`config.mk`:
```
export PLATFORM = asap7
export DESIGN_NAME = hazard_ctrl
export DESIGN_NICKNAME = d
export VERILOG_FILES = /design/src/rtl/hazard_ctrl.sv
export SDC_FILE = /design/constraint.sdc
export NUM_CORES = 1
export LEC_CHECK = 0
export BUFFER_PORTS_ARGS = -buffer_cell BUFx2_ASAP7_75t_R
export CAP_MARGIN = 0
export CORE_MARGIN = 1.2
export CORE_UTILIZATION = 40
export CORNER = TC
export DETAILED_ROUTE_END_ITERATION = 8
export PLACE_DENSITY = 0.69
export SLEW_MARGIN = 15
export SYNTH_ARGS = -nofsm -noshare
export SYNTH_HDL_FRONTEND = slang
export SYNTH_SLANG_ARGS = --single-unit
```
`constraint.sdc`:
```
# times in ps, capacitances in fF
create_clock -name clk -period 510 [get_ports clk]
set_input_delay 25.5 -clock clk [delete_from_list [all_inputs] [get_ports clk]]
set_output_delay 25.5 -clock clk [all_outputs]
set_load 1 [all_outputs]
```
`src/rtl/hazard_ctrl.sv`:
```
// Hazard and sequencing controller for the 5-stage MIPS pipeline: load-use and
// MDU-occupancy stalls, taken-branch flushes, imem wait states, perf counters.
module hazard_ctrl #(
  parameter int MDU_LATENCY = 4,
  parameter int CNT_W       = 16
) (
  input  logic             clk,
  input  logic             reset,
  input  logic [4:0]       id_rs,
  input  logic [4:0]       id_rt,
  input  logic             id_uses_rs,
  input  logic             id_uses_rt,
  input  logic             id_is_mdu,
  input  logic             id_reads_hilo,
  input  logic             ex_memread,
  input  logic [4:0]       ex_rt,
  input  logic             ex_branch_taken,
  input  logic             imem_ready,
  output logic             pc_en,
  output logic             ifid_en,
  output logic             ifid_flush,
  output logic             idex_flush,
  output logic             mdu_busy,
  output logic [CNT_W-1:0] stall_cycles,
  output logic [CNT_W-1:0] flush_count
);

  typedef enum logic {
    RUN,
    MDU_BUSY
  } mduState_e;

  localparam logic [3:0] MduLoad = 4'(MDU_LATENCY);

  mduState_e        mduStateQ, mduStateD;
  logic [3:0]       mduCntQ, mduCntD;
  logic [CNT_W-1:0] stallCntQ, stallCntD;
  logic [CNT_W-1:0] flushCntQ, flushCntD;

  logic loadUse;
  logic mduHz;
  logic idStall;
  logic issue;

  // $zero is never a real load destination, so it cannot create a dependency.
  assign loadUse = ex_memread && (ex_rt != 5'd0) &&
                   ((id_uses_rs && (id_rs == ex_rt)) ||
                    (id_uses_rt && (id_rt == ex_rt)));
  assign mduHz   = (mduCntQ != 4'd0) && (id_is_mdu || id_reads_hilo);
  assign idStall = loadUse || mduHz;
  assign issue   = id_is_mdu && !idStall && !ex_branch_taken;

  always_ff @(posedge clk or posedge reset) begin
    if (reset) begin
      mduStateQ <= RUN;
      mduCntQ   <= 4'd0;
      stallCntQ <= '0;
      flushCntQ <= '0;
    end else begin
      mduStateQ <= mduStateD;
      mduCntQ   <= mduCntD;
      stallCntQ <= stallCntD;
      flushCntQ <= flushCntD;
    end
  end

  // A taken branch never cancels an op in flight; only issue reloads the count.
  always_comb begin
    mduStateD = mduStateQ;
    mduCntD   = mduCntQ;
    case (mduStateQ)
      RUN: begin
        if (issue) begin
          mduCntD   = MduLoad;
          mduStateD = MDU_BUSY;
        end
      end
      MDU_BUSY: begin
        if (issue) begin
          mduCntD = MduLoad;
        end else if (mduCntQ != 4'd0) begin
          mduCntD = mduCntQ - 4'd1;
          if (mduCntQ == 4'd1) begin
            mduStateD = RUN;
          end
        end else begin
          mduStateD = RUN;
        end
      end
      default: begin
        mduStateD = RUN;
        mduCntD   = 4'd0;
      end
    endcase
  end

  always_comb begin
    stallCntD = stallCntQ;
    flushCntD = flushCntQ;
    if (idStall && !ex_branch_taken && (stallCntQ != '1)) begin
      stallCntD = stallCntQ + 1'b1;
    end
    if (ex_branch_taken && (flushCntQ != '1)) begin
      flushCntD = flushCntQ + 1'b1;
    end
  end

  // Priority: reset, wrong-path flush, ID stall, imem wait, free run.
  always_comb begin
    pc_en      = 1'b1;
    ifid_en    = 1'b1;
    ifid_flush = 1'b0;
    idex_flush = 1'b0;
    if (reset) begin
      pc_en      = 1'b0;
      ifid_en    = 1'b0;
      ifid_flush = 1'b1;
      idex_flush = 1'b1;
    end else if (ex_branch_taken) begin
      ifid_flush = 1'b1;
      idex_flush = 1'b1;
    end else if (idStall) begin
      pc_en      = 1'b0;
      ifid_en    = 1'b0;
      idex_flush = 1'b1;
    end else if (!imem_ready) begin
      pc_en      = 1'b0;
      ifid_flush = 1'b1;
    end
  end

  assign mdu_busy     = (mduCntQ != 4'd0);
  assign stall_cycles = stallCntQ;
  assign flush_count  = flushCntQ;

endmodule

```
`asap7_excerpts/config.mk`:
```
# From asap7/config.mk (excerpt)
# The design's config.mk overrides what is set with ?=.
export DONT_USE_CELLS          = *x1p*_ASAP7* *xp*_ASAP7*
export DONT_USE_CELLS          += SDF* ICG*
export PLACE_DENSITY ?= 0.60
export MIN_ROUTING_LAYER       ?= M2
export MIN_CLK_ROUTING_LAYER   ?= M4
export MAX_ROUTING_LAYER       ?= M7
```
`asap7_excerpts/tech.lef`:
```
# From asap7/lef/asap7_tech_1x_201209.lef (excerpt)
LAYER M2
  TYPE ROUTING ;
  DIRECTION HORIZONTAL ;
  WIDTH 0.018 ;
  PITCH 0.045 0.036 ;
END M2
LAYER M3
  TYPE ROUTING ;
  DIRECTION VERTICAL ;
  PITCH 0.036 ;
  WIDTH 0.018 ;
END M3
LAYER M4
  TYPE ROUTING ;
  DIRECTION HORIZONTAL ;
  PITCH 0.048 ;
  WIDTH 0.024 ;
END M4
LAYER M5
  TYPE ROUTING ;
  DIRECTION VERTICAL ;
  PITCH 0.048 ;
  WIDTH 0.024 ;
END M5
LAYER M6
  TYPE ROUTING ;
  DIRECTION HORIZONTAL ;
  PITCH 0.064 ;
  WIDTH 0.032 ;
END M6
LAYER M7
  TYPE ROUTING ;
  DIRECTION VERTICAL ;
  PITCH 0.064 ;
  WIDTH 0.032 ;
  TYPE ROUTING ;
  DIRECTION VERTICAL ;
END M7
# From asap7/lef/asap7sc7p5t_28_R_1x_220121a.lef (excerpt)
SITE asap7sc7p5t
  CLASS CORE ;
  SIZE 0.054 BY 0.270 ;
END asap7sc7p5t
```
`asap7_excerpts/setRC.tcl`:
```
# From asap7/setRC.tcl (excerpt)
# Resistance in kohm and capacitance in fF, per um of wire. Final timing uses extracted values instead.
set_layer_rc -layer M2 -resistance 4.62311E-02 -capacitance 1.84542E-01
set_layer_rc -layer M3 -resistance 3.63251E-02 -capacitance 1.53955E-01
set_layer_rc -layer M4 -resistance 2.03083E-02 -capacitance 1.89434E-01
set_layer_rc -layer M5 -resistance 1.93005E-02 -capacitance 1.71593E-01
set_layer_rc -layer M6 -resistance 1.18619E-02 -capacitance 1.76146E-01
set_layer_rc -layer M7 -resistance 1.25311E-02 -capacitance 1.47030E-01
set_wire_rc -signal -resistance 3.23151E-02 -capacitance 1.73323E-01
set_wire_rc -clock -resistance 5.13971E-02 -capacitance 1.44549E-01
```
`asap7_excerpts/cells.lib`:
```
/* An excerpt, not the whole library; the values are those that the flow read. It holds, for a
   selection of cell families, the type with the most instances after synthesis (run 1). It also
   covers part of the worst setup path after synthesis (run 1). Some of that path's arcs have their
   delay table, in full. The other tables are samples, cut to their first index points. Units and
   nominal conditions, the same in each file, are given once. Other cells, attributes and tables are
   omitted. */
/* asap7/lib/NLDM/asap7sc7p5t_INVBUF_RVT_TT_nldm_220122.lib.gz */
library (asap7sc7p5t_INVBUF_RVT_TT_nldm_211120) {
  delay_model : table_lookup;
  capacitive_load_unit (1,ff);
  leakage_power_unit : "1pW";
  time_unit : "1ps";
  voltage_unit : "1V";
  nom_temperature : 25;
  nom_voltage : 0.7;
  operating_conditions (PVT_0P7V_25C) {
    process : 1;
    temperature : 25;
    voltage : 0.7;
  }
  cell (INVx1_ASAP7_75t_R) {
    area : 0.04374;
    leakage_power () {
      value : 51.1588;
    }
    pin (Y) {
      direction : output;
      function : "!A";
    }
    pin (A) {
      direction : input;
      capacitance : 0.619928;
      rise_capacitance : 0.619928;
      fall_capacitance : 0.619647;
    }
  }
}
/* asap7/lib/NLDM/asap7sc7p5t_SEQ_RVT_TT_nldm_220123.lib */
library (asap7sc7p5t_SEQ_RVT_TT_nldm_220123) {
  lu_table_template (delay_template_7x7) {
    variable_1 : input_net_transition;
    variable_2 : total_output_net_capacitance;
  }
  power_lut_template (passive_power_template_7x1) {
    variable_1 : input_transition_time;
  }
  cell (DFFASRHQNx1_ASAP7_75t_R) {
    area : 0.37908;
    leakage_power () {
      value : 288.555;
    }
    pin (QN) {
      direction : output;
      function : "IQN";
      timing () {
        related_pin : "CLK";
        timing_sense : non_unate;
        timing_type : rising_edge;
        cell_fall (delay_template_7x7) {
          index_1 ("5, 10, 20, 40, 80, 160, 320");
          index_2 ("0.72, 1.44, 2.88, 5.76, 11.52, 23.04, 46.08");
          values ( \
            "52.3163, 58.133, 67.2161, 80.6453, 102.26, 141.037, 216.121", \
            "54.0278, 59.8579, 68.9454, 82.3745, 103.994, 142.767, 217.848", \
            "57.3852, 63.2169, 72.3062, 85.7377, 107.359, 146.133, 221.215", \
            "63.0432, 68.8819, 77.9739, 91.4094, 113.046, 151.79, 226.828", \
            "71.2421, 77.1001, 86.1947, 99.6339, 121.274, 160.028, 235.072", \
            "82.509, 88.3227, 97.4044, 110.844, 132.466, 171.227, 246.26", \
            "97.6352, 103.419, 112.47, 125.896, 147.549, 186.348, 261.403" \
          );
        }
      }
    }
    pin (CLK) {
      direction : input;
      capacitance : 0.462899;
      rise_capacitance : 0.462899;
      fall_capacitance : 0.461096;
      internal_power () {
        when : "(!D * !RESETN * !SETN * !QN)";
        rise_power (passive_power_template_7x1) {
          index_1 ("5, 10, 20");
          values ( \
            "0.267014, 0.264108, 0.259228" \
          );
        }
      }
    }
    pin (D) {
      direction : input;
      capacitance : 0.561679;
      rise_capacitance : 0.561679;
      fall_capacitance : 0.558755;
    }
    pin (RESETN) {
      direction : input;
      capacitance : 0.73979;
      rise_capacitance : 0.73979;
      fall_capacitance : 0.737324;
    }
    pin (SETN) {
      direction : input;
      capacitance : 1.07945;
      rise_capacitance : 1.07724;
      fall_capacitance : 1.07945;
    }
    ff (IQN,IQNN) {
      clear : "!SETN";
      clocked_on : "CLK";
      next_state : "!D";
      preset : "!RESETN";
    }
  }
}
/* asap7/lib/NLDM/asap7sc7p5t_SIMPLE_RVT_TT_nldm_211120.lib.gz */
library (asap7sc7p5t_SIMPLE_RVT_TT_nldm_211120) {
  lu_table_template (delay_template_7x7_x1) {
    variable_1 : input_net_transition;
    variable_2 : total_output_net_capacitance;
  }
  power_lut_template (power_template_7x7_x1) {
    variable_1 : input_transition_time;
    variable_2 : total_output_net_capacitance;
  }
  cell (OR5x1_ASAP7_75t_R) {
    area : 0.11664;
    pin (Y) {
      direction : output;
      function : "(A) + (B) + (C) + (D) + (E)";
      timing () {
        related_pin : "E";
        timing_sense : positive_unate;
        timing_type : combinational;
        cell_fall (delay_template_7x7_x1) {
          index_1 ("5, 10, 20, 40, 80, 160, 320");
          index_2 ("0.72, 1.44, 2.88, 5.76, 11.52, 23.04, 46.08");
          values ( \
            "45.4282, 49.9858, 57.2298, 69.0952, 89.6148, 127.793, 202.651", \
            "46.5301, 51.051, 58.3369, 70.1981, 90.7104, 128.885, 203.747", \
            "48.4148, 52.9409, 60.2208, 72.0801, 92.6114, 130.787, 205.631", \
            "51.6454, 56.1852, 63.4548, 75.3126, 95.836, 134.026, 208.878", \
            "56.4926, 61.1164, 68.4875, 80.4544, 101.062, 139.182, 214.048", \
            "62.7173, 67.5539, 75.1443, 87.3886, 108.389, 146.953, 221.826", \
            "71.0968, 76.2651, 84.3625, 97.1768, 118.579, 157.382, 232.573" \
          );
        }
      }
    }
    pin (A) {
      direction : input;
      capacitance : 0.516661;
      rise_capacitance : 0.516661;
      fall_capacitance : 0.515297;
    }
    pin (B) {
      direction : input;
      capacitance : 0.469667;
      rise_capacitance : 0.458156;
      fall_capacitance : 0.469667;
    }
    pin (C) {
      direction : input;
      capacitance : 0.468006;
      rise_capacitance : 0.456165;
      fall_capacitance : 0.468006;
    }
    pin (D) {
      direction : input;
      capacitance : 0.468636;
      rise_capacitance : 0.457041;
      fall_capacitance : 0.468636;
    }
    pin (E) {
      direction : input;
      capacitance : 0.505944;
      rise_capacitance : 0.493509;
      fall_capacitance : 0.505944;
    }
  }
  cell (XNOR2x2_ASAP7_75t_R) {
    area : 0.16038;
    leakage_power () {
      value : 236.537;
    }
    pin (Y) {
      direction : output;
      function : "(A * B) + (!A * !B)";
      internal_power () {
        related_pin : "B";
        when : "!A";
        rise_power (power_template_7x7_x1) {
          index_1 ("5, 10, 20");
          index_2 ("1.44, 2.88");
          values ( \
            "0.489691, 0.497529", \
            "0.485732, 0.493245", \
            "0.479902, 0.487415" \
          );
        }
      }
    }
    pin (A) {
      direction : input;
      capacitance : 0.972655;
      rise_capacitance : 0.968393;
      fall_capacitance : 0.972655;
    }
    pin (B) {
      direction : input;
      capacitance : 0.940348;
      rise_capacitance : 0.940348;
      fall_capacitance : 0.83577;
    }
  }
}
```
The excerpt's cells in the synthesized netlist (run 1)
{"cell_type": "INVx1", "n": 43, "area_um2": 1.881}
{"cell_type": "DFFASRHQNx1", "n": 37, "area_um2": 14.026}
{"cell_type": "XNOR2x2", "n": 22, "area_um2": 3.528}
{"cell_type": "OR5x1", "n": 3, "area_um2": 0.350}
{"cell_type": "other types (24)", "n": 107, "area_um2": 11.343}
{"cell_type": "total", "n": 212, "area_um2": 31.128}

Slew, load and delay along the worst setup path after synthesis (run 1)
OpenSTA, ideal clock, no wires.
{"block": "synth_path_start", "kind": "reg-to-reg", "launch_clk_at_ps": 0.0}
{"cell_type": "DFFASRHQNx1", "arc": "CLK to QN", "edges": "rise to fall", "input_slew_ps": 0.0, "load_fF": 3.54, "cell_delay_ps": 68.6}
{"cell_type": "OR4x1", "arc": "D to Y", "edges": "fall to fall", "input_slew_ps": 42.4, "load_fF": 1.05, "cell_delay_ps": 45.1}
{"cell_type": "OR5x1", "arc": "E to Y", "edges": "fall to fall", "input_slew_ps": 16.7, "load_fF": 3.48, "cell_delay_ps": 62.1}
{"cell_type": "OR3x2", "arc": "B to Y", "edges": "fall to fall", "input_slew_ps": 35.4, "load_fF": 2.97, "cell_delay_ps": 45.9}
{"cell_type": "OR4x1", "arc": "D to Y", "edges": "fall to fall", "input_slew_ps": 20.0, "load_fF": 1.21, "cell_delay_ps": 42.3}
{"cell_type": "AOI22x1", "arc": "A2 to Y", "edges": "fall to rise", "input_slew_ps": 17.8, "load_fF": 0.56, "cell_delay_ps": 14.6}
{"block": "synth_capture", "t_arrival_ps": 278.6, "t_required_ps": 481.9, "slack_ps": 203.3}

==> summary.txt, run 1 <==
Power
  – Peak supply drop: 1.93 mV
  – Pwr Density: 9470 nW/um^2
  – Leakage power summed over all cells: approximately 27 nW

Worst setup path
  – Depth of the most critical reg-to-reg path: 6
  – Top fanout value on the critical path: 8
  – CP Launch Type: register
  – Beginning of the worst register-to-register path: stall_cycles[0]
  – Kind of critical path: register to output port
  – Arrival time at the worst endpoint: ~310 ps
  – Buf+Inv Stages, Crit Path: 1
  – Sequence of cells on the critical path: AND4x1 > OR2x2 > OA21x2 > AO21x1 > AND2x2 > BUFx2
  – Crit path largest cell delay: 82 ps
  – Flop2flop setup slack: approximately 180 ps
  – Kind of end point of the critical path: output port
  – Critical register-to-register path endpoint: stall_cycles[3]
  – Slowest-stage cell, CP: DFFASRHQNx1
  – Top cell family by delay on the critical path: simple AND/OR/NAND/NOR gates
  – Required time of the critical path: 485 ps

Synthesis
  – Number of flip-flops and latches in the synthesized netlist: 37
  – Ys Warns: 1
  – Count of distinct cell types in the synthesized netlist: 28
  – Largest area contributor in the synthesized netlist: DFFASRHQNx1
  – Synthesized area per cell: ~0.15 sq um
  – Post-Synthesis Cells: roughly 210
  – Post-Synthesis Cell Area: 31.1 sq um
  – Synth top area share: 45.1%
  – Portion of the post-synthesis area used by sequential elements: 45.1%
  – Ranking of synthesized cells by area: DFFASRHQNx1 45%, XNOR2x2 11%, INVx1 6.0%
  – Post-synth top flop: DFFASRHQNx1
  – Async set-or-reset flop fraction in the synthesized netlist: 100%
  – Most common cell in the netlist: INVx1
  – Leading cell types by count after synthesis: 43 x INVx1, 37 x DFFASRHQNx1, 22 x XNOR2x2

Detailed routing
  – Vias per cell: approximately 5.7
  – Number of design rule violations left after detail routing: 0
  – Wire length reported by the detailed router: 559 um
  – Total number of vias: approximately 2200
  – Sum of M4 wire segment lengths after detailed routing: 51 um
  – DR WL M3: roughly 270 um
  – WL per Instance: 1.48 um
  – Final antenna-violating net count: 0
  – Length of routed wiring on M2: 199 um
  – Detailed-router iteration count before antenna repair: 3
  – Number of violations reported at the end of detailed-routing iteration 0: 25

Clock tree
  – Number of buffers inserted by post-CTS setup repair: 0
  – Number of clock sinks: 37
  – Maximum level of the CTS H-tree: 2
  – Cell at the root of the clock tree: BUFx2
  – Post-cts gate resize count: 0
  – Clock edge transition at the registers on the reported setup and hold paths: 35 ps
  – Clock latency at the later pin of the worst-skew pair: 53 ps
  – Max Buffers Root-to-Sink: 2
  – CTS Hold Bufs: 0
  – Number of buffers added by the clock tree synthesis step: 5
  – TritonCTS clock tree: built

STA
  – Actual slew at the worst max-slew pin: 114 ps
  – Final setup fails: 0
  – Post-route clock period utilization: between 60% and 70%
  – Fin Clk Skew: 5.09 ps
  – Relative slew margins: 64.5%
  – Final number of hold-violating endpoints: 0
  – Minimum clock period after layout: about 340 ps
  – RSZ-0062 raised after global routing: false
  – Final Max Tran Viols: 0
  – Post-Route Setup TNS: 0 ps
  – Maximum achievable frequency: 2.94 GHz

Layout
  – Filler instances: 441
  – Sequential cell area: 14.0 sq um
  – Ant diodes: 0
  – Design area: roughly 40 sq um
  – Multi-input combinational cell area: 14.9 sq um
  – Area Overhead vs Synth: 27.4%
  – Fraction of layout instances using a drive strength above 1: 37.9%
  – Total Nets Final: approximately 340

GRT
  – Overall routing resource usage: 5.47%
  – Total congestion overflow: 0
  – Number of global-route vias before repair: roughly 2100
  – Maximum number of pins on one net before global-route repair: 40
  – Wire length of the first global-routing pass: 900 um

Place
  – Instance area at placement: 38.7 sq um
  – Final HPWL from detailed placement: 460 um
  – Port Buf Inserts: 60
  – GP Congestion: 0.533

Floorplan
  – Die height: 11.2 um
  – Placeable core region: 75.6 sq um
  – Number of standard-cell rows in the floorplan: 32
  – DIE AREA: about 130 sq um
  – Number of placed I/O pins: 61
  – Horiz. Die Dim: between 10 and 15 um
  – Initial standard-cell utilization of the core: 41.2%

Run status
  – Result of the run: finished, final reports clean

Job
  – Number of max-cap violations: 0

Worst hold path
  – Class of the tightest hold or removal check: primary input to async pin
==> per-layer routing <==
| metal | GRT usage [%] | part of all wire, % |
|---|---|---|
| M2 | 11.1 | 36 |
| M3 | 10.8 | 48 |
| M4 | 2.54 | 9.1 |
| M5 | 2.40 | 6.8 |
| M6 | 0 | 0 |
| M7 | 0 | 0 |
==> where the power goes <==
group / internal [mW] / switching (mW) / total, mW
Clock: 0.0312 / 0.0280 / 0.0592
Combinational: 0.0865 / 0.0708 / 0.157
Sequential: 0.123 / 0.0356 / 0.159
Total: 0.241 / 0.134 / 0.375
==> cell usage in the layout, fill, tap and decap left out, drive strengths merged <==
cell type	Yosys	layout
AOI22	2	2
NAND2	4	4
AO32	1	1
AND2	9	9
OR4	11	11
AO21	2	2
AOI221	1	1
NOR2	15	15
AND3	7	7
OR5	3	3
AND4	4	4
OA22	1	1
TIEHI	1	37
OAI21	6	6
BUF	3	69
INV	43	43
AND5	1	1
OA21	9	9
NOR3	4	4
AOI21	5	5
OR3	10	10
DFFASRHQN	37	37
XNOR2	29	29
OR2	4	4
==> worst max path at each step <==
stage                          from         endpoint  slack, ps  cells after the start
floorplan            flush_count[3]  flush_count[11]        203                      5
global placement    stall_cycles[0]  stall_cycles[3]        187                      6
detailed placement  stall_cycles[0]  stall_cycles[3]        182                      6
CTS                      mduCntQ[2]            pc_en        169                      6
global route             mduCntQ[2]            pc_en        157                      6
finish                   mduCntQ[2]            pc_en        170                      6
==> cell families after synthesis <==
group	Yosys count	share of synthesized area [%]
AND/OR/NAND/NOR	72	22.5
flip-flops	37	45.1
buffers and inverters	46	6.98
XOR/XNOR	29	15.3
other	1	0.141
AO/OA/AOI/OAI	27	10.1
==> flip-flops by register name (all words and copies together), names as in the netlist <==
signal and count:
flush_count 16, stall_cycles 16, mduCntQ 4, mduStateQ 1
==> worst reg2reg max path: cells and delay by family (launching register included) <==
family | cells | stage delay, ps
AO/OA/AOI/OAI | 1 | 36
XOR/XNOR | 1 | 30
flip-flops | 1 | 82
AND/OR/NAND/NOR | 4 | 171
==> metrics by stage <==
stage	utilization [%]	power, mW	hold slack [ps]	cells	setup slack, ps
after floorplan	-	0.276	50.6	248	203
after global placement	51.3	0.320	60.9	370	187
after detailed placement	51.3	0.321	61.9	370	182
after CTS	52.5	0.379	7.55	378	169
after global routing	52.5	0.391	6.32	378	157
final	52.5	0.375	6.97	378	170
==> cell type report <==
class	instances	area share (%)
inverter	43	4.74
multi-input combinational	128	37.5
tie	37	4.08
tap	64	4.71
sequential	37	35.4
clock buffer	8	2.32
timing repair buffer	61	11.2
Power figures use the tool's default switching activity.
==> inputs of run 2 (changes only) <==
ABC_AREA = 1   (was unset)
PLACE_DENSITY = 0.7   (was 0.69)
clock period = 280 ps   (was 510 ps; I/O delays follow)
==> summary.txt, run 2 <==
Synthesis
  – Leading cell types by count after synthesis: 40 x INVx1, 37 x DFFASRHQNx1, 37 x OAI21x1
  – Post-Synthesis Cells: 269 (+27%)
  – Most common cell in the netlist: INVx1
  – Ys Warns: 1 (unchanged)
  – Async set-or-reset flop fraction in the synthesized netlist: 100% (unchanged)
  – Post-Synthesis Cell Area: 38.5 sq um (+24%)
  – Post-synth top flop: DFFASRHQNx1
  – Largest area contributor in the synthesized netlist: DFFASRHQNx1
  – Synth top area share: 36.4% (-8.6 points)
  – Count of distinct cell types in the synthesized netlist: 32 (+14%)
  – Ranking of synthesized cells by area: DFFASRHQNx1 36%, XOR2x2 12%, OAI21x1 11%
  – Number of flip-flops and latches in the synthesized netlist: 37 (unchanged)
  – Portion of the post-synthesis area used by sequential elements: 36.4% (-8.6 points)
  – Synthesized area per cell: 0.143 sq um (-2.5%)

Power
  – Peak supply drop: 2.98 mV (+55%)
  – Leakage power summed over all cells: 41.2 nW (+55%)
  – Pwr Density: 12600 nW/um^2 (+33%)

Detailed routing
  – WL per Instance: 1.53 um (+3.2%)
  – Vias per cell: 5.67 (-1.3%)
  – Length of routed wiring on M2: 274 um (+38%)
  – Number of violations reported at the end of detailed-routing iteration 0: 52 (+110%)
  – Detailed-router iteration count before antenna repair: 2 (-1)
  – Number of design rule violations left after detail routing: 0 (unchanged)
  – DR WL M3: 364 um (+35%)
  – Total number of vias: 2748 (+27%)
  – Wire length reported by the detailed router: 740 um (+32%)
  – Sum of M4 wire segment lengths after detailed routing: 65 um (+27%)
  – Final antenna-violating net count: 0 (unchanged)

STA
  – Actual slew at the worst max-slew pin: 77.4 ps (-36.1 ps)
  – Final number of hold-violating endpoints: 0 (unchanged)
  – Maximum achievable frequency: 3.52 GHz
  – Post-Route Setup TNS: -8.46 ps (-8.46 ps)
  – Fin Clk Skew: 4.44 ps (-0.647 ps)
  – Relative slew margins: 75.8% (+11 points)
  – RSZ-0062 raised after global routing: true
  – Minimum clock period after layout: 284 ps
  – Post-route clock period utilization: 101%
  – Worst hold slack after final layout: 2.88 ps (-4.09 ps)
  – Setup slack after layout: -4.10 ps (-174 ps)
  – Final Max Tran Viols: 0 (unchanged)
  – Final setup fails: 4 (+4)

Place
  – Final HPWL from detailed placement: 596 um (+29%)
  – Number of cells after detailed placement: 463 (+25%)
  – Port Buf Inserts: 60 (unchanged)
  – GP Congestion: 0.516 (-3.1%)

Job
  – Number of max-cap violations: 0 (unchanged)

Layout
  – Commonest non-fill, non-tap cell in the layout: BUFx2
  – Commonest cells after routing, fill and taps aside: 65 x BUFx2, 43 x BUFx3, 39 x INVx1
  – Total Nets Final: 438 (+30%)
  – Ant diodes: 0 (unchanged)
  – Fraction of layout instances using a drive strength above 1: 45.3% (+7.4 points)
  – Post-route insts no fill: 485 (+28%)
  – Filler instances: 489 (+11%)
  – Area Overhead vs Synth: 34.6%

Clock tree
  – Clock latency at the later pin of the worst-skew pair: 54 ps (+2 ps)
  – Max Buffers Root-to-Sink: 2 (unchanged)
  – TritonCTS clock tree: built
  – Clock edge transition at the registers on the reported setup and hold paths: 36 ps (about the same)
  – Number of buffers added by the clock tree synthesis step: 5 (unchanged)
  – Number of clock sinks: 37 (unchanged)
  – Maximum level of the CTS H-tree: 2 (unchanged)
  – Cell at the root of the clock tree: BUFx2

Worst setup path
  – Beginning of the worst register-to-register path: flush_count[1]
  – Slowest-stage cell, CP: DFFASRHQNx1
  – Top fanout value on the critical path: 3 (-5)
  – Depth of the most critical reg-to-reg path: 11 (+5)
  – Kind of critical path: register to register
  – Crit path largest cell delay: 74 ps (-7 ps)
  – Flop2flop setup slack: -4 ps (-180 ps)
  – Most frequent cell on the critical path: NOR2x2
  – Kind of end point of the critical path: register
  – Critical register-to-register path endpoint: flush_count[8]
  – Arrival time at the worst endpoint: 321 ps (+6 ps)
  – Required time of the critical path: 317 ps (-168 ps)
  – CP Launch Type: register
  – Sequence of cells on the critical path: NOR2x2 > NAND2x2 > NOR2x2 > NAND2x2 > NOR2x2 > NAND3x2 > NOR2x2 > AOI21x1 > BUFx3 > NAND2x1 > NAND2x1

Floorplan
  – Placeable core region: 91.9 sq um (+22%)
  – Horiz. Die Dim: 12.2 um (+8.8%)
  – Initial standard-cell utilization of the core: 41.9% (+0.74 points)
  – DIE AREA: 149 sq um (+18%)
  – Number of standard-cell rows in the floorplan: 35 (+9.4%)
  – Die height: 12.2 um (+8.8%)
  – Number of placed I/O pins: 61 (unchanged)

GRT
  – Wire length of the first global-routing pass: 1230 um (+37%)
  – Total congestion overflow: 0 (unchanged)
  – Overall routing resource usage: 6.26% (+0.79 points)
  – Number of global-route vias before repair: 2721 (+32%)
  – Maximum number of pins on one net before global-route repair: 26 (-35%)

Run status
  – Result of the run: finished, violations left
  – Violations in the final reports: negative setup slack

Worst hold path
  – Class of the tightest hold or removal check: primary input to async pin
run 2: cell count changes in the layout (fill, tap and decap cells not counted), moves of 8 or more:
cell / previous run / this run
XNOR2x2: 22 / 7
XOR2x2: 0 / 28
NOR2x2: 0 / 9
OAI21x1: 6 / 37
BUFx3: 1 / 43
NAND2x1: 4 / 25
OR4x1: 9 / 1
run 2: worst max-delay path by stage:
stage                               from        endpoint  slack (ps)  depth (start not counted)
after floorplan           flush_count[0]  flush_count[0]         -54                          9
after global placement    flush_count[0]  flush_count[7]           5                         10
after detailed placement  flush_count[1]  flush_count[8]         0.4                         11
after CTS                     mduCntQ[2]         ifid_en          -5                          6
after global routing      flush_count[1]  flush_count[8]         -17                         11
final                     flush_count[1]  flush_count[8]          -4                         11
run 2: cells by family (layout without fill, tap and decap cells):
kind of cell,Yosys count,in the layout,share of synthesized area (%)
AND/OR/NAND/NOR,81,81,23.0
other,1,37,0.114
XOR/XNOR,36,36,15.0
flip-flops,37,37,36.4
buffers and inverters,53,163,6.97
AO/OA/AOI/OAI,61,61,18.5
run 2: layout make-up:
class	instances	area, sq um	area share [%]
multi-input combinational	178	22.4	43.2
timing repair buffer	107	8.79	17.0
clock inverter	1	0.0729	0.141
tie	37	1.62	3.12
sequential	37	14.0	27.1
tap	70	2.04	3.94
inverter	48	2.29	4.42
clock buffer	7	0.612	1.18
run 2: report_power, final:
part	total (mW)	leakage [nW]	switching, mW	internal, mW
Sequential	0.210	5.74	0.0370	0.173
Combinational	0.354	34.8	0.169	0.184
Clock	0.0899	0.725	0.0548	0.0350
run 2: through the flow:
step / util, % / area, sq um / power, mW / worst slack, ps
global placement: 53.5 / 49.1 / 0.539 / 5.30
global route: 56.4 / 51.8 / 0.681 / -16.8
floorplan: - / 40.1 / 0.437 / -54.0
finish: 56.4 / 51.8 / 0.654 / -4.10
detailed placement: 53.5 / 49.1 / 0.543 / 0.399
CTS: 55.4 / 50.9 / 0.647 / -5.15
run 2: repair_timing:
item / 4_1_cts / 5_1_grt
hold endpoints to repair: 41 / 0
hold buffers: 3 / 0
setup buffers: 7 / 4
pin swaps: 3 / 11
resized for setup: 6 / 15
endpoints found under the setup margin: 13 / 32
gates cloned: 0 / 0
run 2: metal layers:
metal / track usage [%] / share of wire, % / up-vias
M7: 0 / 0 / -
M6: 0 / 0 / 0
M5: 2.11 / 4.9 / 0
M4: 2.58 / 8.8 / 35
M3: 12.8 / 49 / 126
M2: 13.1 / 37 / 1496
M1: - / - / 1091
run 2: worst max-delay path: cells and delay by family (launching register included):
family | cells | cell delay (ps)
simple gates | 9 | 145
flops | 1 | 74
buf+inv | 1 | 25
compound gates | 1 | 19
==> inputs of run 3 (changes only) <==
BUFFER_PORTS_ARGS = -buffer_cell BUFx3_ASAP7_75t_R   (was -buffer_cell BUFx2_ASAP7_75t_R)
==> summary.txt, run 3 (synthesis gave the netlist of run 2 again) <==
Run status
  – Result of the run: finished, violations left
  – Violations in the final reports: negative setup slack

Detailed routing
  – Number of design rule violations left after detail routing: 0 (unchanged)
  – Total number of vias: 2738 (-0.36%)
  – Wire length reported by the detailed router: 748 um (+1.1%)
  – WL per Instance: 1.55 um (+1.7%)
  – Vias per cell: 5.68 (+0.26%)
  – Detailed-router iteration count before antenna repair: 3 (+1)
  – Number of violations reported at the end of detailed-routing iteration 0: 35 (-33%)
  – Final antenna-violating net count: 0 (unchanged)

GRT
  – Wire length of the first global-routing pass: 1250 um (+1.4%)
  – Number of global-route vias before repair: 2834 (+4.2%)
  – Total congestion overflow: 0 (unchanged)
  – Overall routing resource usage: 6.38% (+0.12 points)
  – Maximum number of pins on one net before global-route repair: 23 (-12%)

Place
  – GP Congestion: 0.525 (+1.6%)
  – Port Buf Inserts: 60 (unchanged)
  – Final HPWL from detailed placement: 593 um (-0.40%)

STA
  – Fin Clk Skew: 4.60 ps (+0.159 ps)
  – Setup slack after layout: -10.3 ps (-6.23 ps)
  – Maximum achievable frequency: 3.44 GHz (-2.1%)
  – RSZ-0062 raised after global routing: true
  – Post-Route Setup TNS: -52.9 ps (-44.5 ps)
  – Worst hold slack after final layout: 2.15 ps (-0.732 ps)
  – Final number of hold-violating endpoints: 0 (unchanged)
  – Minimum clock period after layout: 290 ps (+6.23 ps)
  – Final setup fails: 13 (+9)
  – Post-route clock period utilization: 104% (+2.2 points)
  – Relative slew margins: 76.9% (+1.1 points)
  – Actual slew at the worst max-slew pin: 74.0 ps (-3.40 ps)
  – Final Max Tran Viols: 0 (unchanged)

Worst hold path
  – Class of the tightest hold or removal check: primary input to register
  – Number of cells on the worst hold path: 3
  – Min-delay src: ex_branch_taken

Layout
  – Commonest cells after routing, fill and taps aside: 91 x BUFx3, 39 x INVx1, 37 x OAI21x1, 37 x DFFASRHQNx1, 37 x TIEHIx1
  – Sequential cell area: 14.0 sq um (unchanged)
  – Filler instances: 534 (+9.2%)
  – Ant diodes: 0 (unchanged)
  – Total Nets Final: 435 (-0.68%)
  – Area Overhead vs Synth: 36.9%
  – Fraction of the core area covered by cells at the end of the flow: 57.4% (+0.95 points)
  – Multi-input combinational cell area: 22.3 sq um (-0.59%)
  – Commonest non-fill, non-tap cell in the layout: BUFx3
  – Fraction of layout instances using a drive strength above 1: 44.4% (-0.88 points)

Clock tree
  – Number of buffers added by the clock tree synthesis step: 5 (unchanged)
  – Number of clock sinks: 37 (unchanged)
  – Clock edge transition at the registers on the reported setup and hold paths: 35 ps (about the same)
  – TritonCTS clock tree: built
  – Max Buffers Root-to-Sink: 2 (unchanged)
  – Maximum level of the CTS H-tree: 2 (unchanged)
  – Clock latency at the later pin of the worst-skew pair: 54 ps (about the same)
  – Cell at the root of the clock tree: BUFx2

Worst setup path
  – Kind of critical path: register to register
  – Beginning of the worst register-to-register path: flush_count[0]
  – CP Launch Type: register
  – Top fanout value on the critical path: 3 (unchanged)
  – Kind of end point of the critical path: register
  – Depth of the most critical reg-to-reg path: 11 (unchanged)
  – Arrival time at the worst endpoint: 326 ps (+5 ps)
  – Critical Path Source: flush_count[0]
  – Required time of the critical path: 316 ps (about the same)

Power
  – Peak supply drop: 4.03 mV (+35%)
  – Final Power: 0.689 mW (+5.4%)
  – Leakage power summed over all cells: 44.3 nW (+7.4%)
  – Pwr Density: 13100 nW/um^2 (+3.7%)

Floorplan
  – Horiz. Die Dim: 12.2 um (unchanged)
  – Number of standard-cell rows in the floorplan: 35 (unchanged)
  – Initial standard-cell utilization of the core: 41.9% (unchanged)
  – Number of placed I/O pins: 61 (unchanged)
  – Placeable core region: 91.9 sq um (unchanged)
  – DIE AREA: 149 sq um (unchanged)
  – Die height: 12.2 um (unchanged)

Job
  – Number of max-cap violations: 0 (unchanged)
## run 3: worst paths after layout
kind | endpoint | slack, ps
min reg2reg | mduCntQ[3] | 66
min in group asynchronous | mduCntQ[1] | 12
max reg2reg | flush_count[10] | -10
min | flush_count[15] | 2
max in group asynchronous | flush_count[1] | 237
max | flush_count[10] | -10
## run 3: what timing repair did
item | in CTS | in global routing
hold endpoints to repair | 41 | 0
setup endpoints to repair | 15 | 29
pin swaps | 6 | 13
hold buffers | 3 | 0
resized for setup | 6 | 9
setup buffers | 7 | 3
## run 3: worst max-delay path, cell delays in order (launching register included)
cell	delay [ps]
DFFASRHQNx1	73
NOR2x2	21
NAND2x2	19
NOR2x2	15
NAND2x2	17
NOR2x2	17
NAND3x2	22
NOR2x2	16
AOI21x1	19
BUFx3	29
NAND2x1	12
NAND2x1	10
## run 3: final cells by class
type / instances / share of cell area, %
multi-input combinational: 178 / 42.2
sequential: 37 / 26.6
tie: 37 / 3.07
tap: 70 / 3.87
inverter: 48 / 4.26
timing repair buffer: 104 / 18.2
clock buffer: 8 / 1.74
## run 3: metal layers
metal	vias up	routed length [um]	global-route usage [%]
M2	1475	266	13.0
M7	-	0	0
M1	1085	-	-
M4	37	69	2.55
M3	141	366	13.0
M6	0	0	0
M5	0	45	2.63
## run 3: through the flow
| stage | instance area, sq um | instances | setup WS (ps) |
|---|---|---|---|
| after CTS | 52.0 | 479 | -12.7 |
| after global routing | 52.7 | 482 | -23.1 |
| final | 52.7 | 482 | -10.3 |
| after floorplan | 40.1 | 305 | -54.0 |
| after global placement | 49.9 | 461 | 3.14 |
| after detailed placement | 49.9 | 461 | 0.119 |
## run 3: report_power, final
| group | total (mW) | leakage, nW | internal (mW) | switching [mW] |
|---|---|---|---|---|
| sequential | 0.208 | 5.74 | 0.173 | 0.0348 |
| clock | 0.109 | 1.13 | 0.0568 | 0.0524 |
| combinational | 0.372 | 37.4 | 0.198 | 0.174 |
